<file path="config.mk">
export PLATFORM = ihp-sg13g2
export DESIGN_NAME = regfile
export DESIGN_NICKNAME = d
export VERILOG_FILES = /design/src/rtl/regfile.sv
export SDC_FILE = /design/constraint.sdc
export NUM_CORES = 1
export LEC_CHECK = 0
export BUFFER_PORTS_ARGS = -buffer_cell sg13g2_buf_2
export CORE_AREA = 25 25 137 140
export CTS_CLUSTER_SIZE = 5
export DETAILED_ROUTE_END_ITERATION = 10
export DIE_AREA = 0 0 162 165
export PLACE_DENSITY = 0.86
export SLEW_MARGIN = 10
export SYNTH_ARGS = -nofsm -noshare
export SYNTH_HDL_FRONTEND = slang
export SYNTH_SLANG_ARGS = --single-unit
</file>
<file path="constraint.sdc">
create_clock -name clk -period 2.5 [get_ports clk]
set_input_delay 0.125 -clock clk [delete_from_list [all_inputs] [get_ports clk]]
set_output_delay 0.125 -clock clk [all_outputs]
set_load 0.05 [all_outputs]
</file>
<file path="src/rtl/regfile.sv">
// regfile: operand register file and flags register feeding the 8-bit ALU.
//
// Eight general registers (r0 hard-wired to zero). Two registered read
// ports present operands on a/b. Writeback from the ALU goes into r1..r7.
// A 4-bit flags register latches the ALU's {z,n,c,v}. A combinational
// condition evaluator on the latched flags drives branch decisions.
//
// Ports:
//   clk       rising-edge clock
//   rst       asynchronous, active-high reset
//   rd_a_sel  register selected onto a
//   rd_b_sel  register selected onto b
//   hold      1 = a/b keep their value (writes and flag loads still occur)
//   a, b      registered operands to the ALU
//   wr_en     register write strobe
//   wr_sel    register written (writes to r0 are discarded)
//   wr_data   writeback data
//   flags_en  flags register load strobe
//   flags_in  ALU flags {z,n,c,v}
//   flags     latched flags {z,n,c,v}
//   cond      condition code
//   cond_true 1 when cond holds on the latched flags
module regfile #(
  parameter int WIDTH = 8,
  parameter int REGS  = 8,
  localparam int SEL_W = $clog2(REGS)
) (
  input  logic             clk,
  input  logic             rst,
  input  logic [SEL_W-1:0] rd_a_sel,
  input  logic [SEL_W-1:0] rd_b_sel,
  input  logic             hold,
  output logic [WIDTH-1:0] a,
  output logic [WIDTH-1:0] b,
  input  logic             wr_en,
  input  logic [SEL_W-1:0] wr_sel,
  input  logic [WIDTH-1:0] wr_data,
  input  logic             flags_en,
  input  logic [3:0]       flags_in,
  output logic [3:0]       flags,
  input  logic [2:0]       cond,
  output logic             cond_true
);

  // mem[0] is reset and never written, so it always holds zero; reads of r0
  // are still forced to zero explicitly so bypass cannot leak into it.
  logic [WIDTH-1:0] mem [REGS];

  logic wr_live;
  assign wr_live = wr_en && (wr_sel != '0);

  // Read value with write-through bypass: a write landing on the same edge
  // is what the read port loads.
  function automatic logic [WIDTH-1:0] read_port(input logic [SEL_W-1:0] sel);
    if (sel == '0)
      return '0;
    else if (wr_live && (wr_sel == sel))
      return wr_data;
    else
      return mem[sel];
  endfunction

  always_ff @(posedge clk or posedge rst) begin
    if (rst) begin
      mem <= '{default: '0};
    end else if (wr_live) begin
      mem[wr_sel] <= wr_data;
    end
  end

  always_ff @(posedge clk or posedge rst) begin
    if (rst) begin
      a <= '0;
      b <= '0;
    end else if (!hold) begin
      a <= read_port(rd_a_sel);
      b <= read_port(rd_b_sel);
    end
  end

  always_ff @(posedge clk or posedge rst) begin
    if (rst)
      flags <= '0;
    else if (flags_en)
      flags <= flags_in;
  end

  logic fz, fn, fc, fv;
  assign {fz, fn, fc, fv} = flags;

  always_comb begin
    cond_true = 1'b1;
    case (cond)
      3'b000: cond_true = 1'b1;
      3'b001: cond_true = fz;
      3'b010: cond_true = !fz;
      3'b011: cond_true = fc;
      3'b100: cond_true = !fc;
      3'b101: cond_true = fn;
      3'b110: cond_true = fn ^ fv;
      3'b111: cond_true = !(fn ^ fv);
      default: cond_true = 1'b1;
    endcase
  end

endmodule

</file>
## Word level (Yosys, flattened, before mapping)

Cells that the tools add are included.

- Bits in registers: 84
- Bits of input ports: 29
- Output and inout port bits: 21
- Logic and storage cells: 53

- Magnitude comparators: 4
- Equality and inequality tests: 9
- Mux-type cells: 14
- Bitwise operators: 4
- Reduce and logical (&&, ||, !) cells: 11

Operator list:

| kind | count |
|---|---|
| two-way mux 8 bit | 9 |
| bitwise mux 64 bit | 1 |
| binary-select mux 8 bit (select 3 bit) | 2 |
| demux 8 bit (select 3 bit) | 1 |
| == test 3 bit, second input constant | 4 |
| greater-or-equal comparator 4 bit, second input constant | 3 |
| NOT 3 -> 4 bit | 3 |
| zero test 3 bit | 3 |
| case mux 1 bit (8 select lines) | 1 |
| == test 3 x 2 -> 1 bit, second input constant | 2 |
| == test 3 bit | 2 |
| logical AND 1 bit | 4 |
| < comparator 4 x 1 -> 1 bit, second input constant | 1 |
| == test 3 x 1 -> 1 bit, second input constant | 1 |
| zero test 1 bit | 3 |
| nonzero test 3 bit | 1 |
| bitwise XOR 1 bit | 1 |

## Logic depth before layout (Yosys ltp)

Gate-level depths: netlist of run 1.

- Depth after elaboration: 6
- Depth in mapped cells: 7
- Mapped depth without buffers: 5

## Least setup slack after synthesis of run 1

No wires, ideal clock.

- Path type: register -> output
- From: register flags[0]
- To: output port cond_true
- Arrival: 1,004 ps
- Data required time: 2,375 ps
- Slack: 1,371 ps
- Stages on the path, launching flop included: 6
- Path buffers: 0
- Cells stage by stage: dfrbpq_1 nand2b_1 xnor2_1 o21ai_1 nand2_1 nand3_1

- Word-level cells in the longest chain between the ends: 3

RTL lines:

| what | RTL line | source |
|---|---|---|
| start, declared | 40 | `output logic [3:0] flags,` |
| start signal, assigned | 85 | `flags <= flags_in;` |
| bitwise XOR 1 bit (*) | 100, 101 |  |
| zero test 1 bit | 101 | `3'b111: cond_true = !(fn ^ fv);` |
| case mux 1 bit (8 select lines) (*) | 93 | `case (cond)` |
| end, declared | 42 | `output logic cond_true` |

Every way passes the cells marked *; elsewhere a longest branch is shown, timed or not.

## Worst setup path after layout of run 1

Ends and elaborated chain as after synthesis.

==> results of run 1 <==
-- registers in the layout, indices dropped and copies added, names as in the netlist --
name,flops
mem,56
a,8
b,8
flags,4
-- cell usage in the layout, fill, tap and decap left out, types with 2 or more instances in the layout --
cell type,synthesis,final
and3_1,2,2
nor2_1,10,10
or2_1,5,5
nor2b_1,5,5
and2_1,2,2
a21oi_1,10,10
nand2b_1,14,14
o21ai_1,24,24
inv_1,4,8
mux2_1,81,81
mux4_1,8,8
xnor2_1,4,4
buf_2,13,49
nand3_1,28,28
dlygate4sd3_1,0,12
a221oi_1,10,10
buf_1,17,44
buf_8,3,16
nand4_1,3,3
nor3_1,5,5
dfrbpq_1,76,76
nand2_1,12,12
a22oi_1,21,21
-- where the power goes --
group	switching, W	internal (W)
Clock	0.000315	0.000487
Sequential	0.000129	0.00195
Combinational	0.000298	0.000292
-- area by class of cell --
cell class                      instances  area [um2]  share of cell area [%]
Timing Repair Buffer                  105         960                    11.3
Multi-Input combinational cell        253        3400                    39.9
Sequential cell                        76        3720                    43.7
Clock buffer                           17         392                    4.60
Clock inverter                          4        21.8                   0.256
Inverter                                4        21.8                   0.256
-- metrics by stage --
step	total power (W)	util, %	area (um2)	setup slack [ns]
floorplan	0.00250	-	7630	0.846
global placement	0.00263	62.6	7910	1.11
detailed placement	0.00266	62.6	7910	1.07
CTS	0.00348	67.3	8500	1.25
global route	0.00360	67.4	8510	1.18
finish	0.00347	67.4	8510	1.25
-- final timing paths --
kind | start | to | slack, ns | cells after the start
max reg2reg | mem[2] | b[2] | 1.59 | 5
min | flags_en | flags[0] | 0.04 | 2
max | flags[0] | cond_true | 1.25 | 6
max in group asynchronous | rst | mem[0] | 1.56 | 5
min reg2reg | b[0] | b[0] | 0.32 | 2
min in group asynchronous | rst | b[5] | 0.12 | 2
-- per-layer routing --
layer	track usage, %	vias up	wire length, um	share of wire [%]
Metal2	21.4	1572	7720	50
Metal1	-	1605	-	-
Metal3	12.2	131	6750	43
Metal4	0.313	0	1060	6.8
Metal5	0	-	0	0
-- timing repair --
item	4_1_cts	5_1_grt
hold buffers	11	1
setup endpoints to repair	0	0
endpoints found under the hold margin	14	5
gates resized for setup	0	0
-- cells by family (layout without fill, tap and decap cells) --
logic type	count (synthesis)	in the layout	synth area share [%]
compound gates	66	66	9.12
xor+xnor	5	5	0.951
buf+inv	45	130	6.71
flops	76	76	48.8
mux	89	89	23.3
simple gates	93	93	11.2
==> impl_metrics.ini, run 1 <==
[detailed_routing]
antenna_left = 0
num_vias = 3308
vias_per_cell = 7.21
wl_per_cell_um = 33.8
first_pass_iters = 4
drc = 0
drt-initial-drc-count = 338
routed_wl_um = 15500

[yosys]
synth-seq-cells = 76
synth.most_common_cell = mux2_1
yosys.cell_types.count = 33
synth_area_um2 = 7630
synth_ff_type = dfrbpq_1
synth_nets = 403
syn_inst = 374
synth_largest_area_cell = dfrbpq_1
ys_warn_count = 1
yosysTopAreaCellShare_pct = 48.8
synth_area_leaders = dfrbpq_1 49%, mux2_1 19%, mux4_1 4.0%
synth_commonest_cells = 81 x mux2_1, 76 x dfrbpq_1, 28 x nand3_1
synth.avg_cell_area_um2 = 20.4
yosysSeqAreaShare_pct = 48.8

[layout]
fillers = 563
instances_no_fill = 459
areaGrowthSynthToFinish_pct = 11.6
drive_gt1_share_pct = 15.7
antennaDiodeCount = 0
finalNetCount = 486

[min_path]
hold_path_class = primary input to flop

[timing]
fmax_mhz = 801
finalCritPeriodShare_pct = 49.9
setup_violations = 0
hold_viol = 0
tns_ns = 0
timing.max_slew.rel_slack_pct = 71.7
final_max_slew_viol_count = 0
drv_fanout = 1
clock-skew-final_ns = 0.00580
tightest_slew_ns = 0.709
period_needed_ns = 1.25
hold-worst-slack_ns = 0.0436
rsz0062_at_grt = no

[clock_tree]
cts_buffer_depth = 2
clk_pin_slew_ns = 0.03
cts_buffers = 17
cts_max_level = 4
cts_tree = built
post-cts-setup-buffers = 0
cts_sinks = 76
cts_root_buffer = buf_4
worstSkewPairLatency_ns = 0.34

[worst_setup_path]
worstSetupEndpointType = output port
cp-start-kind = flop
cp.required_ns = 2.38
arrival_ns = 1.12
cpPeakStageDelay_ns = 0.19
path_buf_inv = 1
path_delay_family = simple AND/OR/NAND/NOR gates
setup.worst_path.class = flop to output port
critPathMaxFanout = 3
crit_slowest_cell = dfrbpq_1
crit_chain = nand2b_1 -> xnor2_1 -> o21ai_1 -> nand2_1 -> nand3_1 -> buf_2

[die]
tap_cells = 0
rows = 30
fp.dieArea_um2 = 26700
die_x_um = 162
start_util_pct = 60.4
die_height_um = 165
io_pins = 50
coreArea_um2 = 12600

[grt]
first_global_vias = 3413
grt_max_degree = 17
gr-total-overflow = 0
grt_use_total_pct = 8.19
grt_first_pass_wirelength_um = 24100
antenna_found_initial = 0

[power]
leakagePower_nw = 320
ir_drop_mv = 9.57
power_density_nw_per_um2 = 408

[place]
gp_congestion = 0.543
dp_cells = 426
port_buffers = 49
dpl.hpwl_um = 11500

[outcome]
status = complete, but fails checks
failed_checks = fanout limit

[run]
maxCapViolations = 0
Power figures use the tool's default switching activity.
==> run 2, diff against run 1 <==
--- a/config.mk
+++ b/config.mk
@@ -5,12 +5,13 @@
 export SDC_FILE = /design/constraint.sdc
 export NUM_CORES = 1
 export LEC_CHECK = 0
+export ABC_AREA = 1
 export BUFFER_PORTS_ARGS = -buffer_cell sg13g2_buf_2
-export CORE_AREA = 25 25 137 140
+export CORE_AREA = 25 25 148 151
 export CTS_CLUSTER_SIZE = 5
 export DETAILED_ROUTE_END_ITERATION = 10
-export DIE_AREA = 0 0 162 165
-export PLACE_DENSITY = 0.86
+export DIE_AREA = 0 0 173 176
+export PLACE_DENSITY = 0.82
 export SLEW_MARGIN = 10
 export SYNTH_ARGS = -nofsm -noshare
 export SYNTH_HDL_FRONTEND = slang
==> constraint.sdc (replaced) <==
create_clock -name clk -period 1.2 [get_ports clk]
set_input_delay 0.06 -clock clk [delete_from_list [all_inputs] [get_ports clk]]
set_output_delay 0.06 -clock clk [all_outputs]
set_load 0.05 [all_outputs]
==> run 2 against run 1 <==
  * The run still ends with fanout limit unresolved
  * Via count rose by 46%
  * Die area rose by 14%
  * First-iteration DRC count rose by 7.7%
  * Flip-flop and latch count did not move
  * Setup slack got worse by 1.2 ns
  * Worst hold slack improved by 0.0093 ns
  * Register-to-register slack got worse by 1.3 ns
  * Clock-buffer cell count did not move
  * Synthesized cell count rose by 80%
  * Final area rose by 18%
==> impl_metrics.ini, run 2 <==
[min_path]
hold_path_class = primary input to flop
hold_path_end = mem[23]
hp-start = wr_en
whs_path_depth = 5

[worst_setup_path]
critPathMaxFanout = 2
cp.required_ns = 1.14
crit-reg2reg-launch = mem[53]
rrSetupSlack_ns = 0.31
worstSetupEndpointType = output port
arrival_ns = 1.13
reg2reg_to = a[5]
cp-start-kind = flop
setup.worst_path.class = flop to output port
rr_worst_depth = 8

[timing]
setup_ws_ns = 0.0146
fmax_mhz = 844
timing.max_slew.rel_slack_pct = 86.9
setup_violations = 0
period_needed_ns = 1.19
hold_viol = 0
clock-skew-final_ns = 0.0112
hold-worst-slack_ns = 0.0529
tightest_slew_ns = 0.329
tns_ns = 0
rsz0062_at_grt = yes
finalCritPeriodShare_pct = 98.8
final_max_slew_viol_count = 0
drv_fanout = 1

[yosys]
synth_area_um2 = 8870
syn_inst = 675
synth.avg_cell_area_um2 = 13.1
ys_warn_count = 1
synth_area_leaders = dfrbpq_1 42%, nand2_1 21%, nor2_1 5.6%
synth_largest_area_cell = dfrbpq_1
synth_commonest_cells = 259 x nand2_1, 76 x dfrbpq_1, 69 x nor2_1
synth_ff_type = dfrbpq_1
yosysTopAreaCellShare_pct = 42.0
synth.most_common_cell = nand2_1
synth-seq-cells = 76
yosysSeqAreaShare_pct = 42.0
synth_nets = 704
yosys.cell_types.count = 26

[grt]
first_global_vias = 4658
grt_first_pass_wirelength_um = 30900
grt_max_degree = 17
gr-total-overflow = 0
antenna_found_initial = 0
grt_use_total_pct = 8.78

[die]
coreArea_um2 = 14800
rows = 32
tap_cells = 0
die_x_um = 173
io_pins = 50
die_height_um = 176
start_util_pct = 59.9
fp.dieArea_um2 = 30400

[place]
pre_cts_ws_ns = 0.0750
port_buffers = 49
dpl.hpwl_um = 15000
gp_congestion = 0.502
dpl_cell_area_um2 = 9220

[layout]
finalNetCount = 815
largest_register_ffs = 56
final_common_cell = nand2_1
reg_top3 = mem x56, a x8, b x8
final_area_um2 = 10000
areaGrowthSynthToFinish_pct = 12.8
fillers = 727
most-common-layout-cells = 258 x nand2_1, 76 x dfrbpq_1, 69 x nor2_1, 59 x buf_2, 50 x o21ai_1
antennaDiodeCount = 0
drive_gt1_share_pct = 15.9
regMostFlops = mem

[clock_tree]
cts_root_buffer = buf_4
cts_buffers = 17
clk_pin_slew_ns = 0.04
cts_tree = built
cts_max_level = 4
cts_buffer_depth = 2
cts_sinks = 76
worstSkewPairLatency_ns = 0.35

[power]
power_density_nw_per_um2 = 725
ir_drop_mv = 13.3
power_w = 0.00725
leakagePower_nw = 366

[outcome]
status = complete, but fails checks
failed_checks = fanout limit

[detailed_routing]
antenna_left = 0
wl_per_cell_um = 25.0
vias_per_cell = 6.14
drt-initial-drc-count = 364
drc = 0
num_vias = 4838
routed_wl_um = 19700
first_pass_iters = 7

[run]
maxCapViolations = 0
run 2: cell types whose count changed after synthesis, sizes merged, moves of 6 or more:
cell / previous run / this run
nand2: 13 / 280
mux2: 81 / 1
nor2: 11 / 73
inv: 4 / 44
o21ai: 24 / 50
a22oi: 21 / 1
nand3: 28 / 41
nor3: 6 / 18
a221oi: 10 / 0
mux4: 8 / 0
nor2b: 6 / 12
run 2: worst max-delay path by stage:
stage               from        end  slack, ns  cells past startpoint
2_1_floorplan   flags[0]  cond_true       0.14                      6
3_3_place_gp   wr_sel[1]       a[0]       0.13                      7
3_5_place_dp   wr_sel[1]       a[2]       0.08                      7
4_1_cts         flags[0]  cond_true       0.02                      7
5_1_grt         flags[0]  cond_true      -0.15                      7
6_report        flags[0]  cond_true       0.01                      7
run 2: cell families (layout without fill, tap and decap cells):
family / Yosys count / in the layout / synth area share (%)
flops: 76 / 76 / 42.0
mux: 1 / 1 / 0.205
buf+inv: 86 / 199 / 9.92
simple gates: 433 / 433 / 39.1
compound gates: 68 / 68 / 7.02
xor+xnor: 11 / 11 / 1.80
run 2: power breakdown:
part	switching, W	internal (W)
Combinational	0.000860	0.000500
Sequential	0.000195	0.00399
Clock	0.000688	0.00102
run 2: critical path, cell delays in order, from the launching register on:
cell	delay (ns)
dfrbpq_1	0.18
inv_2	0.04
nand2_2	0.05
xnor2_1	0.11
a21oi_1	0.10
o21ai_1	0.05
nand3_1	0.13
buf_8	0.12
run 2: layer usage:
layer,track usage (%),up-vias,share of wire [%],wire (um)
Metal1,-,2388,-,-
Metal2,22.3,2224,49,9660
Metal3,13.4,220,44,8560
Metal4,0.423,6,7.2,1420
Metal5,0,-,0.19,37
run 2: final cells by class:
type                            instances  area [um2]  share of cell area [%]
Multi-Input combinational cell        513        4270                    42.7
Clock buffer                           17         392                    3.92
Clock inverter                          4        21.8                   0.218
Timing Repair Buffer                  134        1340                    13.4
Inverter                               44         258                    2.57
Sequential cell                        76        3720                    37.2
run 2: repair_timing:
| item | 4_1_cts | 5_1_grt |
|---|---|---|
| endpoints found under the setup margin | 0 | 1 |
| endpoints found under the hold margin | 24 | 0 |
| resized for setup | 0 | 4 |
| hold buffers | 21 | 0 |
| setup buffers | 0 | 1 |
run 2: through the flow:
| step | std cells | util, % |
|---|---|---|
| after global placement | 745 | 62.3 |
| final | 788 | 67.6 |
| after CTS | 787 | 67.4 |
| after detailed placement | 745 | 62.3 |
| after floorplan | 675 | - |
| after global routing | 788 | 67.6 |
